This run uses the IHP SG13G2 PDK with a modified .lib file. The gates' delay, capacitance and power values were changed, so the results differ from those of the original IHP SG13G2. The other PDK files (.lef, .gds, wire RC) are unchanged.

<file path="src/rtl/lsu_pkg.sv">
// lsu_pkg: memory-op size codes, LSU state encoding and the misalignment rule
// shared by the load/store unit and its lane aligner.
package lsu_pkg;
   localparam int MEM_SIZE_BITS = 2;
   localparam logic [MEM_SIZE_BITS-1:0] MEM_B = 2'd0;
   localparam logic [MEM_SIZE_BITS-1:0] MEM_H = 2'd1;
   localparam logic [MEM_SIZE_BITS-1:0] MEM_W = 2'd2;

   typedef enum logic [2:0] {S_IDLE, S_REQ, S_WAIT, S_RESP, S_ERR} lsu_state_e;

   // Size code 3 has no legal encoding, so it is reported as misaligned.
   function automatic logic misaligned(input logic [MEM_SIZE_BITS-1:0] size, input logic [1:0] off);
      return (size == 2'd3) || (size == MEM_H && off[0]) || (size == MEM_W && off != 2'd0);
   endfunction
endpackage

</file>
<file path="src/rtl/lsu_align.sv">
// lsu_align: store byte-lane steering / byte enables and load shift with
// sign or zero extension, all combinational.
module lsu_align
   import lsu_pkg::*;
#(
   parameter int XLEN = 32
) (
   input  logic [MEM_SIZE_BITS-1:0] size,
   input  logic [1:0]               off,
   input  logic                     uns,
   input  logic [XLEN-1:0]          wdata,
   input  logic [XLEN-1:0]          rdata,
   output logic [XLEN/8-1:0]        be,
   output logic [XLEN-1:0]          st_data,
   output logic [XLEN-1:0]          ld_data
);
   logic [XLEN-1:0] sh;

   always_comb begin
      be      = size == MEM_B ? (XLEN/8)'(4'b0001 << off) :
                size == MEM_H ? (XLEN/8)'(4'b0011 << off) : '1;
      st_data = size == MEM_B ? {4{wdata[7:0]}} :
                size == MEM_H ? {2{wdata[15:0]}} : wdata;
      sh      = rdata >> {off, 3'b000};
      ld_data = size == MEM_B ? {{(XLEN-8){~uns & sh[7]}}, sh[7:0]} :
                size == MEM_H ? {{(XLEN-16){~uns & sh[15]}}, sh[15:0]} : sh;
   end
endmodule

</file>
<file path="src/rtl/lsu.sv">
// lsu: single-outstanding load/store unit between execute and data memory;
// returns extended load data to writeback and flags misaligned accesses.
module lsu
   import lsu_pkg::*;
#(
   parameter int XLEN    = 32,
   parameter int RD_BITS = 5
) (
   input  logic                     clk,
   input  logic                     rst_n,
   input  logic                     req_valid,
   output logic                     req_ready,
   input  logic                     req_we,
   input  logic [MEM_SIZE_BITS-1:0] req_size,
   input  logic                     req_unsigned,
   input  logic [XLEN-1:0]          req_addr,
   input  logic [XLEN-1:0]          req_wdata,
   input  logic [RD_BITS-1:0]       req_rd,
   input  logic                     flush,
   output logic                     mem_req,
   output logic                     mem_we,
   output logic [XLEN-1:0]          mem_addr,
   output logic [XLEN/8-1:0]        mem_be,
   output logic [XLEN-1:0]          mem_wdata,
   input  logic                     mem_gnt,
   input  logic                     mem_rvalid,
   input  logic [XLEN-1:0]          mem_rdata,
   output logic                     resp_valid,
   output logic [XLEN-1:0]          resp_data,
   output logic [RD_BITS-1:0]       resp_rd,
   output logic                     resp_err
);
   lsu_state_e                 state_q, state_d;
   logic                       discard_q, discard_d;
   logic [XLEN-1:0]            addr_q, wdata_q, rdata_q;
   logic [MEM_SIZE_BITS-1:0]   size_q;
   logic                       we_q, uns_q;
   logic [RD_BITS-1:0]         rd_q;
   logic [XLEN/8-1:0]          be;
   logic [XLEN-1:0]            st_data, ld_data;
   logic                       accept, ld_resp;

   lsu_align #(.XLEN(XLEN)) u_align (
      .size    (size_q),
      .off     (addr_q[1:0]),
      .uns     (uns_q),
      .wdata   (wdata_q),
      .rdata   (mem_rdata),
      .be      (be),
      .st_data (st_data),
      .ld_data (ld_data)
   );

   assign accept = req_valid && req_ready && !flush;

   always_ff @(posedge clk or negedge rst_n) begin
      if (!rst_n) begin
         state_q   <= S_IDLE;
         discard_q <= 1'b0;
         addr_q    <= '0;
         wdata_q   <= '0;
         rdata_q   <= '0;
         size_q    <= '0;
         we_q      <= 1'b0;
         uns_q     <= 1'b0;
         rd_q      <= '0;
      end else begin
         state_q   <= state_d;
         discard_q <= discard_d;
         if (accept) begin
            addr_q  <= req_addr;
            wdata_q <= req_wdata;
            size_q  <= req_size;
            we_q    <= req_we;
            uns_q   <= req_unsigned;
            rd_q    <= req_rd;
         end
         if (state_q == S_WAIT && mem_rvalid) rdata_q <= ld_data;
      end
   end

   // A granted access is committed: a flush then only hides its response.
   always_comb begin
      state_d   = state_q;
      discard_d = discard_q;
      case (state_q)
         S_IDLE: if (accept) state_d = misaligned(req_size, req_addr[1:0]) ? S_ERR : S_REQ;
         S_REQ: begin
            if (mem_gnt) begin
               state_d   = we_q ? (flush ? S_IDLE : S_RESP) : S_WAIT;
               discard_d = flush && !we_q;
            end else if (flush) state_d = S_IDLE;
         end
         S_WAIT: begin
            discard_d = discard_q || flush;
            if (mem_rvalid) begin
               state_d   = (discard_q || flush) ? S_IDLE : S_RESP;
               discard_d = 1'b0;
            end
         end
         default: state_d = S_IDLE;
      endcase
   end

   assign req_ready  = state_q == S_IDLE;
   assign mem_req    = state_q == S_REQ;
   assign mem_we     = mem_req && we_q;
   assign mem_addr   = mem_req ? {addr_q[XLEN-1:2], 2'b00} : '0;
   assign mem_be     = mem_req ? be : '0;
   assign mem_wdata  = mem_we ? st_data : '0;
   assign resp_valid = (state_q == S_RESP || state_q == S_ERR) && !flush;
   assign resp_err   = resp_valid && state_q == S_ERR;
   assign ld_resp    = resp_valid && state_q == S_RESP && !we_q;
   assign resp_data  = ld_resp ? rdata_q : '0;
   assign resp_rd    = ld_resp ? rd_q : '0;
endmodule

</file>
<file path="config.mk">
export PLATFORM = ihp-sg13g2
export DESIGN_NAME = lsu
export DESIGN_NICKNAME = d
export VERILOG_FILES = /design/src/rtl/lsu_pkg.sv /design/src/rtl/lsu_align.sv /design/src/rtl/lsu.sv
export SDC_FILE = /design/constraint.sdc
export NUM_CORES = 1
export LEC_CHECK = 0
export BUFFER_PORTS_ARGS = -buffer_cell sg13g2_buf_2
export CORE_MARGIN = 17
export CORE_UTILIZATION = 45
export DETAILED_ROUTE_END_ITERATION = 7
export LIB_FILES = /design/modified/sg13g2_stdcell_typ_1p20V_25C.lib
export PLACE_DENSITY = 0.84
export SYNTH_ARGS = -nofsm -noshare
export SYNTH_HDL_FRONTEND = slang
export SYNTH_SLANG_ARGS = --single-unit
</file>
<file path="constraint.sdc">
create_clock -name clk -period 5 [get_ports clk]
set_clock_uncertainty 0.05 [all_clocks]
set_input_delay 1 -clock clk [delete_from_list [all_inputs] [get_ports clk]]
set_output_delay 1 -clock clk [all_outputs]
set_load 0.02 [all_outputs]
</file>
<file path="ihp-sg13g2_excerpts/config.mk">
# Excerpt of ihp-sg13g2/config.mk
# The design's config.mk overrides what is set with ?=.
export DONT_USE_CELLS += \
sg13g2_lgcp_1 \
sg13g2_sighold \
sg13g2_slgcp_1 \
sg13g2_dfrbp_2
export IO_PLACER_V ?= Metal2
export IO_PLACER_H ?= Metal3
export CORE_MARGIN ?= 17.5
export PLACE_DENSITY ?= 0.65
export MIN_ROUTING_LAYER    ?= Metal2
export MAX_ROUTING_LAYER    ?= Metal5
</file>
<file path="ihp-sg13g2_excerpts/tech.lef">
# Excerpt of ihp-sg13g2/lef/sg13g2_tech.lef
LAYER Metal2
  TYPE ROUTING ;
  DIRECTION VERTICAL ;
  PITCH 0.48 ;
  WIDTH 0.20 ;
END Metal2
LAYER Metal3
  TYPE ROUTING ;
  DIRECTION HORIZONTAL ;
  PITCH 0.42 ;
  WIDTH 0.20 ;
END Metal3
LAYER Metal4
  TYPE ROUTING ;
  DIRECTION VERTICAL ;
  PITCH 0.48 ;
  WIDTH 0.20 ;
END Metal4
LAYER Metal5
  TYPE ROUTING ;
  DIRECTION HORIZONTAL ;
  PITCH 0.42 ;
  WIDTH 0.20 ;
END Metal5
# Excerpt of ihp-sg13g2/lef/sg13g2_stdcell.lef
SITE CoreSite
  CLASS CORE ;
  SIZE 0.48 BY 3.78 ;
END CoreSite
</file>
<file path="ihp-sg13g2_excerpts/setRC.tcl">
# Excerpt of ihp-sg13g2/setRC.tcl
# Resistance in kohm and capacitance in pF, per um of wire. Final timing uses extracted values instead.
set_layer_rc -layer Metal2 -resistance 2.53519E-03 -capacitance 1.69121E-04
set_layer_rc -layer Metal3 -resistance 1.54329E-03 -capacitance 1.82832E-04
set_layer_rc -layer Metal4 -resistance 6.31424E-04 -capacitance 1.66454E-04
set_layer_rc -layer Metal5 -resistance 6.84051E-04 -capacitance 8.57431E-05
set_wire_rc -signal -resistance 2.07259E-03 -capacitance 1.73072E-04
set_wire_rc -clock -resistance 2.48603E-03 -capacitance 1.44812E-04
</file>
<file path="ihp-sg13g2_excerpts/modified/cells.lib">
/* modified .lib (not the original values) */
/* Excerpt of the modified library that the flow read. It holds, for a selection of cell families,
   the type with the most instances after synthesis of the first run. It also covers part of the
   worst setup path after layout of the first run. Delay tables are given for some arcs of that
   path, cut to the rows and columns near its slews and loads. The other tables are samples, cut to
   their first index points. Other cells, attributes and tables are omitted. */
/* /design/modified/sg13g2_stdcell_typ_1p20V_25C.lib (modified) */
library (sg13g2_stdcell_typ_1p20V_25C) {
  delay_model : table_lookup;
  capacitive_load_unit (1,pf);
  leakage_power_unit : "1pW";
  time_unit : "1ns";
  voltage_unit : "1V";
  nom_voltage : 1.2;
  power_lut_template (POWER_7x7ds1) {
    variable_1 : input_transition_time;
    variable_2 : total_output_net_capacitance;
  }
  lu_table_template (TIMING_DELAY_7x7ds1) {
    variable_1 : input_net_transition;
    variable_2 : total_output_net_capacitance;
  }
  power_lut_template (passive_POWER_7x1ds1) {
    variable_1 : input_transition_time;
  }
  cell (sg13g2_a21oi_1) {
    area : 9.072;
    cell_leakage_power : 90.4368;
    pin (Y) {
      direction : "output";
      function : "!((A1*A2)+B1)";
      max_capacitance : 0.3;
      timing () {
        related_pin : "A1";
        timing_sense : negative_unate;
        timing_type : combinational;
        cell_rise (TIMING_DELAY_7x7ds1) {
          index_1 ("0.0186, 0.0966, 0.174");
          index_2 ("0.001, 0.0234, 0.039");
          values ( \
            "0.0891294, 0.339536, 0.510598", \
            "0.138031, 0.401208, 0.573076", \
            "0.1648, 0.453059, 0.627114" \
          );
        }
      }
    }
    pin (A1) {
      direction : "input";
      capacitance : 0.00322489;
    }
    pin (A2) {
      direction : "input";
      capacitance : 0.00326295;
    }
    pin (B1) {
      direction : "input";
      capacitance : 0.00307977;
    }
  }
  cell (sg13g2_and2_1) {
    area : 9.072;
    cell_leakage_power : 110.088;
    pin (X) {
      direction : "output";
      function : "(A*B)";
      max_capacitance : 0.3;
      timing () {
        related_pin : "B";
        timing_sense : positive_unate;
        timing_type : combinational;
        cell_rise (TIMING_DELAY_7x7ds1) {
          index_1 ("0.174, 0.3294");
          index_2 ("0.001, 0.0234");
          values ( \
            "0.133917, 0.211122", \
            "0.167058, 0.247014" \
          );
        }
      }
      internal_power () {
        related_pin : "B";
        rise_power (POWER_7x7ds1) {
          index_1 ("0.0186, 0.0966, 0.174");
          index_2 ("0.001, 0.0234");
          values ( \
            "0.00810521, 0.00852266", \
            "0.00784949, 0.00822319", \
            "0.00780291, 0.00811442" \
          );
        }
      }
    }
    pin (A) {
      direction : "input";
      capacitance : 0.00289852;
    }
    pin (B) {
      direction : "input";
      capacitance : 0.00289118;
    }
  }
  cell (sg13g2_buf_1) {
    area : 7.2576;
    pin (X) {
      direction : "output";
      function : "A";
      max_capacitance : 0.3;
      timing () {
        related_pin : "A";
        timing_sense : positive_unate;
        timing_type : combinational;
        cell_rise (TIMING_DELAY_7x7ds1) {
          index_1 ("0.0966, 0.174");
          index_2 ("0.001, 0.0234, 0.039, 0.0648");
          values ( \
            "0.124461, 0.223842, 0.289312, 0.397035", \
            "0.155682, 0.256168, 0.321515, 0.429419" \
          );
        }
      }
    }
    pin (A) {
      direction : "input";
      capacitance : 0.0026029;
    }
  }
  cell (sg13g2_buf_2) {
    area : 9.072;
    cell_leakage_power : 121.635;
    pin (X) {
      direction : "output";
      function : "A";
      max_capacitance : 0.6;
    }
    pin (A) {
      direction : "input";
      capacitance : 0.00301215;
    }
  }
  cell (sg13g2_dfrbpq_1) {
    area : 48.9888;
    cell_leakage_power : 387.992;
    pin (Q) {
      direction : "output";
      function : "IQ";
      max_capacitance : 0.3;
      timing () {
        related_pin : "CLK";
        timing_sense : non_unate;
        timing_type : rising_edge;
        cell_rise (TIMING_DELAY_7x7ds1) {
          index_1 ("0.0186, 0.0966");
          index_2 ("0.001, 0.0234, 0.039");
          values ( \
            "0.175069, 0.248143, 0.296657", \
            "0.217149, 0.290866, 0.33951" \
          );
        }
      }
    }
    pin (CLK) {
      direction : "input";
      capacitance : 0.00221574;
      internal_power () {
        rise_power (passive_POWER_7x1ds1) {
          index_1 ("0.0186, 0.0966, 0.174");
          values ( \
            "0.00927931, 0.00895482, 0.008977" \
          );
        }
      }
    }
    pin (D) {
      direction : "input";
      capacitance : 0.0011357;
    }
    pin (RESET_B) {
      direction : "input";
      capacitance : 0.00406933;
    }
    ff (IQ,IQN) {
      clear : "RESET_B'";
      clocked_on : "CLK";
      next_state : "D";
    }
  }
  cell (sg13g2_inv_1) {
    area : 5.4432;
    cell_leakage_power : 82.5342;
    pin (Y) {
      direction : "output";
      function : "!(A)";
      max_capacitance : 0.3;
      timing () {
        related_pin : "A";
        timing_sense : negative_unate;
        timing_type : combinational;
        cell_rise (TIMING_DELAY_7x7ds1) {
          index_1 ("0.0186, 0.0966");
          index_2 ("0.001, 0.0234");
          values ( \
            "0.020976, 0.0865948", \
            "0.0406301, 0.129927" \
          );
        }
      }
    }
    pin (A) {
      direction : "input";
      capacitance : 0.00301082;
    }
  }
  cell (sg13g2_mux2_1) {
    area : 18.144;
    cell_leakage_power : 298.07;
    pin (X) {
      direction : "output";
      function : "(!S*A0)+(S*A1)";
      max_capacitance : 0.3;
      timing () {
        related_pin : "A0";
        timing_sense : positive_unate;
        timing_type : combinational;
        cell_rise (TIMING_DELAY_7x7ds1) {
          index_1 ("0.0186, 0.0966, 0.174");
          index_2 ("0.001, 0.0234");
          values ( \
            "0.128308, 0.243", \
            "0.185985, 0.301217", \
            "0.225233, 0.341916" \
          );
        }
      }
      internal_power () {
        related_pin : "S";
        rise_power (POWER_7x7ds1) {
          index_1 ("0.0186, 0.0966, 0.174");
          index_2 ("0.001, 0.0234");
          values ( \
            "0.0115275, 0.0120109", \
            "0.0114115, 0.0118703", \
            "0.0113719, 0.0117408" \
          );
        }
      }
    }
    pin (A0) {
      direction : "input";
      capacitance : 0.00261372;
    }
    pin (A1) {
      direction : "input";
      capacitance : 0.00271153;
    }
    pin (S) {
      direction : "input";
      capacitance : 0.00474729;
    }
  }
  cell (sg13g2_nand2_1) {
    area : 7.2576;
    cell_leakage_power : 56.0595;
    pin (Y) {
      direction : "output";
      function : "!(A*B)";
      max_capacitance : 0.3;
      timing () {
        related_pin : "B";
        timing_sense : negative_unate;
        timing_type : combinational;
        cell_fall (TIMING_DELAY_7x7ds1) {
          index_1 ("0.0966, 0.174");
          index_2 ("0.001, 0.0234, 0.039");
          values ( \
            "0.0686486, 0.189819, 0.263957", \
            "0.0850669, 0.225813, 0.303602" \
          );
        }
      }
    }
    pin (A) {
      direction : "input";
      capacitance : 0.00279935;
    }
    pin (B) {
      direction : "input";
      capacitance : 0.00288878;
    }
  }
  cell (sg13g2_nor2_1) {
    area : 7.2576;
    cell_leakage_power : 87.0697;
    pin (Y) {
      direction : "output";
      function : "!(A+B)";
      max_capacitance : 0.3;
      timing () {
        related_pin : "B";
        timing_sense : negative_unate;
        timing_type : combinational;
        cell_rise (TIMING_DELAY_7x7ds1) {
          index_1 ("0.0186, 0.0966");
          index_2 ("0.001, 0.0234, 0.039");
          values ( \
            "0.047849, 0.226643, 0.348269", \
            "0.0787297, 0.274304, 0.396064" \
          );
        }
      }
    }
    pin (A) {
      direction : "input";
      capacitance : 0.00294946;
    }
    pin (B) {
      direction : "input";
      capacitance : 0.00283149;
    }
  }
  cell (sg13g2_o21ai_1) {
    area : 9.072;
    cell_leakage_power : 113.976;
    pin (Y) {
      direction : "output";
      function : "!((A1+A2)*B1)";
      max_capacitance : 0.3;
      timing () {
        related_pin : "A1";
        timing_sense : negative_unate;
        timing_type : combinational;
        cell_rise (TIMING_DELAY_7x7ds1) {
          index_1 ("0.0186, 0.0966");
          index_2 ("0.001, 0.0234");
          values ( \
            "0.116973, 0.391347", \
            "0.16686, 0.448056" \
          );
        }
      }
    }
    pin (A1) {
      direction : "input";
      capacitance : 0.00310183;
    }
    pin (A2) {
      direction : "input";
      capacitance : 0.00307335;
    }
    pin (B1) {
      direction : "input";
      capacitance : 0.00295286;
    }
  }
  cell (sg13g2_or2_1) {
    area : 9.072;
    cell_leakage_power : 106.852;
    pin (X) {
      direction : "output";
      function : "(A+B)";
      max_capacitance : 0.3;
      timing () {
        related_pin : "A";
        timing_sense : positive_unate;
        timing_type : combinational;
        cell_rise (TIMING_DELAY_7x7ds1) {
          index_1 ("0.0186, 0.0966, 0.174");
          index_2 ("0.001, 0.0234");
          values ( \
            "0.0851137, 0.184735", \
            "0.141231, 0.241642", \
            "0.17742, 0.279145" \
          );
        }
      }
    }
    pin (A) {
      direction : "input";
      capacitance : 0.0025675;
    }
    pin (B) {
      direction : "input";
      capacitance : 0.002389;
    }
  }
  cell (sg13g2_tielo) {
    area : 7.2576;
    cell_leakage_power : 67.6822;
    pin (L_LO) {
      direction : "output";
      function : "0";
    }
  }
}
</file>
The following results are with the modified .lib, not the original.
# Use of the excerpt's cells after synthesis of the first run
# synth_cell_usage
lib_cell	count	total_area_um2
mux2_1	120	2177.3
dfrbpq_1	109	5339.8
and2_1	86	780.2
a21oi_1	48	435.5
nand2_1	44	319.3
o21ai_1	43	390.1
nor2_1	24	174.2
inv_1	23	125.2
buf_2	17	154.2
or2_1	11	99.8
buf_1	9	65.3
tielo	1	7.3
other types (16)	92	1280.1
all cells	627	11348.2

# Slew, load and delay along the final worst setup path of the first run
# Loads are pin plus wire capacitance. Wire resistance can move a delay away from a plain table lookup.
# layout_launch
kind	input-to-output
port_arrival_ns	1.0000
# layout_arcs
lib_cell	pins	edges	input_wire_delay_ns	input_slew_ns	fanout	load_pF	arc_delay_ns
buf_2	A to X	fall to fall	0.0000	0.0001	7	0.0317	0.1399
nor2_1	B to Y	fall to rise	0.0004	0.0897	3	0.0124	0.1745
nand2_1	B to Y	rise to fall	0.0001	0.1678	1	0.0036	0.1002
nor3_1	C to Y	fall to rise	0.0000	0.0734	4	0.0151	0.2716
buf_2	A to X	rise to rise	0.0002	0.2988	8	0.0524	0.3432
buf_1	A to X	rise to rise	0.0032	0.1731	8	0.0293	0.2805
and2_1	B to X	rise to rise	0.0003	0.1889	1	0.0045	0.1492
buf_2	A to X	rise to rise	0.0000	0.0385	1	0.0255	0.1548
# layout_capture
arrival_ns	2.6186
required_ns	3.9500
path_slack_ns	1.3314

The following results are with the modified .lib, not the original.
==> results of run 1 <==
==> worst max path at each step <==
stage,end,slack (ps),cells after the start,start
floorplan,resp_data[10],2040,6,flush
global placement,resp_rd[0],1390,8,flush
detailed placement,resp_rd[2],1300,8,flush
CTS,resp_rd[2],1310,8,flush
global route,resp_data[25],1140,8,flush
finish,resp_rd[2],1330,8,flush
==> final cells by class <==
| type | instances | share of cell area (%) |
|---|---|---|
| repair buffers | 296 | 18.4 |
| clock buffers | 20 | 5.56 |
| multi-input cells | 440 | 36.5 |
| tie cells | 2 | 0.105 |
| inverters | 24 | 0.955 |
| flip-flops and latches | 109 | 38.5 |
==> layer usage <==
layer / vias to the layer above / wire, um
Metal1: 2736 / -
Metal2: 2369 / 13000
Metal3: 67 / 12800
Metal4: 0 / 393
Metal5: - / 0
==> layout by cell type, fill, tap and decap left out, drive strengths merged, types with 3 or more instances in the layout <==
| cell | n |
|---|---|
| a21oi | 48 |
| a22oi | 24 |
| and2 | 86 |
| buf | 316 |
| dfrbpq | 109 |
| inv | 24 |
| mux2 | 120 |
| nand2 | 44 |
| nand2b | 7 |
| nand3 | 5 |
| nand3b | 3 |
| nor2 | 28 |
| nor2b | 14 |
| nor3 | 3 |
| o21ai | 43 |
| or2 | 11 |
==> per-stage QoR <==
| step | setup slack, ps | cell area, um^2 | hold WS, ps |
|---|---|---|---|
| after global placement | 1390 | 13100 | 331 |
| after CTS | 1310 | 13900 | 356 |
| after floorplan | 2040 | 11400 | 300 |
| after detailed placement | 1300 | 13100 | 337 |
| after global routing | 1140 | 13900 | 381 |
| final | 1330 | 13900 | 359 |
==> worst max-delay path, delay by kind of cell <==
kind                   cells  cell delay [ps]
buffers and inverters      4              910
AND/OR/NAND/NOR            4              690
==> state kept, by name (all words and copies together) (netlist names) <==
signal	flops
state_q	3
uns_q	1
size_q	2
we_q	1
rd_q	5
discard_q	1
wdata_q	32
addr_q	32
rdata_q	32
==> kinds of logic after synthesis <==
logic type | count (synthesis)
compound gates | 116
buf+inv | 77
flops | 109
mux | 121
other cells | 1
simple gates | 203
==> power groups by stage <==
| stage | registers (uW) | clock network [uW] | logic [uW] |
|---|---|---|---|
| 2_1_floorplan | 1630 | 0 | 1200 |
| 3_3_place_gp | 1700 | 0 | 1360 |
| 3_5_place_dp | 1710 | 0 | 1400 |
| 4_1_cts | 1700 | 701 | 1410 |
| 5_1_grt | 1730 | 730 | 1530 |
| 6_report | 1690 | 687 | 1400 |
==> impl_metrics.tcl, run 1 <==
set metrics [dict create \
    fin_cells 891 \
    finalSetupViolCount 0 \
    antenna_found_initial 0 \
    power_density_nw_per_um2 273 \
    critical_path_class "input port to primary output" \
    drv_cap 0 \
    clk_latency_ps 500 \
    fillCellCount 1302 \
    final_core_util_pct 56.5 \
    synth_compound_area_share_pct 9.70 \
    rsz0062_at_grt "no" \
    tightest_slew_ps 647 \
    cts_hold_buf 0 \
    whs_path_depth 2 \
    sw_frac_of_total_pct 28.9 \
    fin_nets 1001 \
    yosysSeqAreaShare_pct 47.1 \
    critPathLaunchType "input port" \
    min_period_over_period_pct 73.4 \
    r2r-end "rdata_q[20]" \
    die-area_um2 37200 \
    synth_top_area_cell "dfrbpq_1" \
    yosys.area_share.simple_pct 15.4 \
    tns_ps 0 \
    cp.arrival_ps 2620 \
    coreArea_um2 24500 \
    cp_common_cell "buf_2" \
    worst_r2r_path_depth 8 \
    ir_worst_vdd_v 0.00443 \
    clockRootBuffer "buf_8" \
    drive_above_1_share_pct 27.5 \
    yosys_warnings 1 \
    status "finished, violations left" \
    cts_buffers 17 \
    ios 221 \
    vias 5172 \
    busiest_layer "Metal2" \
    pwr-share-comb_pct 37.1 \
    synthesis.area_per_instance_um2 18.1 \
    grt_use_metal3_pct 16.4 \
    grt_pass1_vias 5545 \
    gp_congestion 0.594 \
    wl_um 26200 \
    n_antenna_cell 0 \
    dr.pass1.iters 4 \
    grt.overflow.total 0 \
    cp_slowest_cell "buf_2" \
    holdCritStartpoint "discard_q" \
    ant_nets 0 \
    port_buffers 218 \
    synth_area_um2 11300 \
    hold_viol_final 0 \
    regArea_um2 5340 \
    pwr-share-clk_pct 18.2 \
    yosysTopAreaCellShare_pct 47.1 \
    yosys_most_used_dff "dfrbpq_1" \
    drv_slew 0 \
    grt_pass1_wl_um 39300 \
    viasPerCell 5.80 \
    grt_usage_pct 9.30 \
    routedWlPerCell_um 29.4 \
    htreeDepth 4 \
    endpoint_kind "primary output" \
    fmax_mhz 273 \
    cpPeakStageDelay_ps 340 \
    grt_max_degree 17 \
    cts_setup_buffers 0 \
    ys_top_cells_by_count "mux2_1 (120), dfrbpq_1 (109), and2_1 (86), a21oi_1 (48), nand2_1 (44)" \
    violations "fanout limit" \
    gr-usage-metal4_pct 0.0954 \
    die_w_um 193 \
    multi_input_area_um2 5070 \
    start_util_pct 46.2 \
    n_tap_cell 0 \
    clock-sinks 109 \
    reg2reg_from "state_q[0]" \
    ys_types 28 \
    use_metal2_pct 21.2 \
    synth_cells 627 \
    p_switching_uw 1090 \
    dp.cells 871 \
    r2r_slack_ps 2530 \
    dp.final_hpwl_um 21600 \
    critPathRequiredTime_ps 3950 \
    synthMuxAreaShare_pct 19.5 \
    clk_pin_slew_worst_paths_ps 50 \
    drv_fanout 1 \
    netlist_top_cells_area "dfrbpq_1 (47%), mux2_1 (19%), and2_1 (6.9%), a21oi_1 (3.8%), o21ai_1 (3.4%)" \
    clock_path_buffers 2 \
    path_max_fanout 8 \
    rows 41 \
    drtIter0Drc 297 \
    ctsResizeCount 0 \
    synthXorXnorAreaFrac_pct 0 \
    holdPathEnd "discard_q" \
    tritoncts "done" \
    synth_comb_area_leader "multiplexers" \
    seqPwrFrac_pct 44.7 \
    post-synth-top-count-cell "mux2_1" \
    area_growth_pct 22.2 \
    p_total_uw 3780 \
    synth-seq-cells 109 \
    min_period_ps 3670 \
    drcViolationCount 0 \
    hold_class "flip-flop to flip-flop" \
    p_leak_uw 0.829 \
    dieHeight_um 193 \
    timing.slew.headroom_pct 74.2 \
    path_cells "buf_2 > nor2_1 > nand2_1 > nor3_1 > buf_2 > buf_1 > and2_1 > buf_2" \
    p_int_uw 2690 \
]
Note: power is estimated with default switching activity, not from simulation.
==> run 2, diff against run 1 <==
==> constraint.sdc (replaced) <==
create_clock -name clk -period 3.8 [get_ports clk]
set_clock_uncertainty 0.05 [all_clocks]
set_input_delay 0.76 -clock clk [delete_from_list [all_inputs] [get_ports clk]]
set_output_delay 0.76 -clock clk [all_outputs]
set_load 0.02 [all_outputs]
The following results are with the modified .lib, not the original.
==> impl_metrics.tcl, run 2 (synthesis results as in run 1) <==
set metrics [dict create \
    status "finished, violations left" \
    violations "fanout limit" \
    die_w_um 193 \
    coreArea_um2 24500 \
    cpPeakStageDelay_ps 290 \
    path_cells "nand2b_1 > nand2b_1 > inv_2 > buf_1 > buf_1 > buf_1 > buf_1 > and2_1 > buf_2" \
    clock-sinks 109 \
    path_depth 9 \
    vias 5145 \
    clk_latency_ps 510 \
    tns_ps 0 \
    gp_congestion 0.598 \
    wl_um 25600 \
    start_util_pct 46.2 \
    finalSetupViolCount 0 \
    port_buffers 218 \
    p_total_uw 4970 \
    grt_pass1_vias 5519 \
    whs_path_depth 2 \
    drv_fanout 1 \
    critPathRequiredTime_ps 2990 \
    ir_worst_vdd_v 0.00481 \
    clk_pin_slew_worst_paths_ps 50 \
    cp_top_family "buffers and inverters" \
    p_leak_uw 0.838 \
    die-area_um2 37200 \
    clock_path_buffers 2 \
    cp.arrival_ps 2480 \
    timing.slew.headroom_pct 74.8 \
    cts_buffers 17 \
    drive_above_1_share_pct 27.0 \
    grt_max_degree 17 \
    cts_hold_buf 0 \
    cp_common_cell "buf_1" \
    cp_slowest_cell "buf_1" \
    fmax_mhz 304 \
    holdCritStartpoint "rdata_q[11]" \
    routedWlPerCell_um 28.6 \
    worst_r2r_path_depth 7 \
    rsz0062_at_grt "no" \
    dr.pass1.iters 4 \
    holdPathEnd "rdata_q[11]" \
    viasPerCell 5.74 \
    critical_path_class "flip-flop to primary output" \
    ant_nets 0 \
    hold_class "flip-flop to flip-flop" \
    ios 221 \
    grt_usage_pct 9.16 \
    final_cell_mix "buf_2 (218), mux2_1 (120), dfrbpq_1 (109)" \
    endpoint_kind "primary output" \
    rows 41 \
    clockRootBuffer "buf_8" \
    path_max_fanout 8 \
    drv_cap 0 \
    grt.overflow.total 0 \
    grt_pass1_wl_um 38500 \
    power_density_nw_per_um2 358 \
    drcViolationCount 0 \
    hold_viol_final 0 \
    dieHeight_um 193 \
    critPathLaunchType "flip-flop" \
    fin_nets 1006 \
    drv_slew 0 \
    drtIter0Drc 301 \
    ctsResizeCount 0 \
    htreeDepth 4 \
    top_regs "addr_q x32, rdata_q x32, wdata_q x32" \
    tritoncts "done" \
    min_period_over_period_pct 86.6 \
    r2r-end "rdata_q[2]" \
    final_common_cell "buf_2" \
    n_antenna_cell 0 \
    n_tap_cell 0 \
    r2r_slack_ps 1320 \
    dp.final_hpwl_um 21300 \
    cts_setup_buffers 0 \
    path_buf_inv 6 \
    min_period_ps 3290 \
    tightest_slew_ps 632 \
    reg2reg_from "addr_q[1]" \
    antenna_found_initial 0 \
    area_growth_pct 22.5 \
]
## run 2: changes by cell type in the layout (fill, tap and decap cells not counted), sizes merged
| cell | before | now |
|---|---|---|
| buf | 316 | 321 |
## run 2: power breakdown
| part | internal, uW | total [uW] | switching (uW) |
|---|---|---|---|
| Clock | 591 | 903 | 312 |
| Combinational | 985 | 1840 | 852 |
| Sequential | 1960 | 2230 | 270 |
| Total | 3540 | 4970 | 1430 |
## run 2: layer usage
layer	global-route usage (%)	vias up	routed length, um
Metal5	0	-	0
Metal4	0.0954	0	491
Metal3	16.2	88	12700
Metal2	20.8	2304	12400
Metal1	-	2753	-
## run 2: tightest hold or removal path, cell delays in order, from the launching register on
cell,delay (ps)
dfrbpq_1,210
nor2_1,90
a21oi_1,70
## run 2: worst max-delay path by stage
stage                     startpoint       endpoint  slack (ps)
after global routing      state_q[1]   mem_addr[17]         250
after floorplan                flush  resp_data[10]        1320
final                     state_q[1]   mem_addr[17]         510
after global placement         flush  resp_data[25]         660
after detailed placement       flush     resp_rd[1]         610
after CTS                 state_q[1]   mem_addr[17]         460
## run 2: metrics by stage
step                hold WS [ps]  worst slack, ps  cell area, um^2  instances  utilization [%]
detailed placement           359              607            13100        876             53.5
global placement             321              662            13100        876             53.5
global route                 382              249            13900        896             56.6
CTS                          374              460            13900        896             56.6
finish                       361              509            13900        896             56.6
floorplan                    300             1320            11400        628                -
## run 2: layout make-up
type | instances | area [um^2]
fill | 1279 | 10600
sequential | 109 | 5340
multi-input combinational | 440 | 5070
timing repair buffer | 301 | 2580
clock buffer | 20 | 771
inverter | 24 | 132
tie | 2 | 14.5
==> run 3, diff against run 2 <==
--- a/config.mk
+++ b/config.mk
@@ -7,10 +7,10 @@
 export LEC_CHECK = 0
 export BUFFER_PORTS_ARGS = -buffer_cell sg13g2_buf_2
 export CORE_MARGIN = 17
-export CORE_UTILIZATION = 45
+export CORE_UTILIZATION = 40
 export DETAILED_ROUTE_END_ITERATION = 7
 export LIB_FILES = /design/modified/sg13g2_stdcell_typ_1p20V_25C.lib
-export PLACE_DENSITY = 0.84
+export PLACE_DENSITY = 0.77
 export SYNTH_ARGS = -nofsm -noshare
 export SYNTH_HDL_FRONTEND = slang
 export SYNTH_SLANG_ARGS = --single-unit
The following results are with the modified .lib, not the original.
==> impl_metrics.tcl, run 3 (synthesis results as in run 1) <==
set metrics [dict create \
    status "finished, violations left" \
    violations "fanout limit" \
    ctsResizeCount 0 \
    dp.final_hpwl_um 21400 \
    critical_path_class "flip-flop to primary output" \
    route.metal3.wl_um 12600 \
    ant_nets 0 \
    drtIter0Drc 222 \
    hold_viol_final 0 \
    rows 44 \
    drv_cap 0 \
    cpPeakStageDelay_ps 310 \
    path_cells "nand2b_1 > nand2b_1 > inv_2 > nand2_1 > buf_1 > buf_1 > a21oi_1 > buf_2" \
    cp.arrival_ps 2460 \
    final_cell_area_um2 13900 \
    holdCritStartpoint "discard_q" \
    cp_top_family "buffers and inverters" \
    dieHeight_um 202 \
    drcViolationCount 0 \
    ios 221 \
    tns_ps 0 \
    hold_class "flip-flop to flip-flop" \
    viasPerCell 5.69 \
    reg2reg_from "size_q[1]" \
    grt.overflow.total 0 \
    grt_pass1_vias 5528 \
    endpoint_kind "primary output" \
    fin_nets 1004 \
    timing.hold.ws_ps 346 \
    grt_usage_pct 8.47 \
    vias 5091 \
    start_util_pct 40.6 \
    placed_area_um2 13100 \
    n_antenna_cell 0 \
    power_density_nw_per_um2 357 \
    tightest_slew_ps 712 \
    wl_metal2_um 12700 \
    critPathLaunchType "flip-flop" \
    die-area_um2 41000 \
    cts_hold_buf 0 \
    drive_above_1_share_pct 27.4 \
    dr.pass1.iters 4 \
    fillCellCount 1614 \
    final_common_cell "buf_2" \
    clockRootBuffer "buf_8" \
    clk_latency_ps 510 \
    die_w_um 202 \
    path_buf_inv 4 \
    routedWlPerCell_um 29.0 \
    final_cell_mix "buf_2 (221), mux2_1 (120), dfrbpq_1 (109)" \
    metal4_length_um 599 \
    drv_slew 0 \
    path_max_fanout 8 \
    min_period_ps 3270 \
    cts_setup_buffers 0 \
    coreArea_um2 27900 \
    ir_worst_vdd_v 0.00454 \
    n_tap_cell 0 \
    min_period_over_period_pct 86.0 \
    final_core_util_pct 49.7 \
    top_regs "addr_q x32, rdata_q x32, wdata_q x32" \
    tritoncts "done" \
    htreeDepth 4 \
    crit_start "state_q[1]" \
    cts_buffers 17 \
    clk_pin_slew_worst_paths_ps 50 \
    drv_fanout 1 \
    grt_pass1_wl_um 39500 \
    area_growth_pct 22.4 \
    timing.slew.headroom_pct 71.6 \
    critPathRequiredTime_ps 2990 \
    finalSetupViolCount 0 \
    port_buffers 218 \
    clock_path_buffers 2 \
    wl_um 25900 \
    antenna_found_initial 0 \
    grt_max_degree 17 \
    p_leak_uw 1.07 \
    rsz0062_at_grt "no" \
    gp_congestion 0.596 \
    clock-sinks 109 \
    fmax_mhz 306 \
    cp_slowest_cell "buf_1" \
]
[run 3: changes by cell type in the layout (fill, tap and decap cells not counted), sizes merged]
cell	previous run	this run
buf	321	319
[run 3: cell type report]
type	count	area (um^2)	share of cell area [%]
Sequential cell	109	5340	38.4
Multi-Input combinational cell	440	5070	36.5
Timing Repair Buffer	299	2570	18.5
Clock buffer	20	771	5.55
Inverter	24	132	0.953
Tie cell	2	14.5	0.104
[run 3: where the power goes]
group          internal (uW)  total [uW]  switching, uW
sequential              1960        2230            262
clock                    592         906            313
combinational            985        1830            847
total                   3540        4960           1420
[run 3: final timing paths]
check | end | slack, ps | cells past startpoint
min in group asynchronous | rdata_q[22] | 550 | 1
max in group asynchronous | addr_q[6] | 2090 | 4
worst max register to register | rdata_q[13] | 1310 | 8
worst max-delay path | mem_wdata[26] | 530 | 8
worst min register to register | discard_q | 350 | 2
worst min-delay path | discard_q | 350 | 2
[run 3: layer usage]
metal   part of all wire [%]  track usage, %
Metal3                    49            14.8
Metal4                   2.3           0.185
Metal2                    49            19.4
Metal5                 0.019               0
[run 3: tightest hold or removal path: cells and delay by family (launching register included)]
kind	cells	cell delay [ps]
flip-flops	1	220
AND/OR/NAND/NOR	2	130
[run 3: through the flow]
stage	total power [uW]	instances	setup WS [ps]
final	4960	894	534
after CTS	5000	894	496
after global routing	5260	894	292
after floorplan	3730	628	1320
after global placement	4040	874	813
after detailed placement	4090	874	764
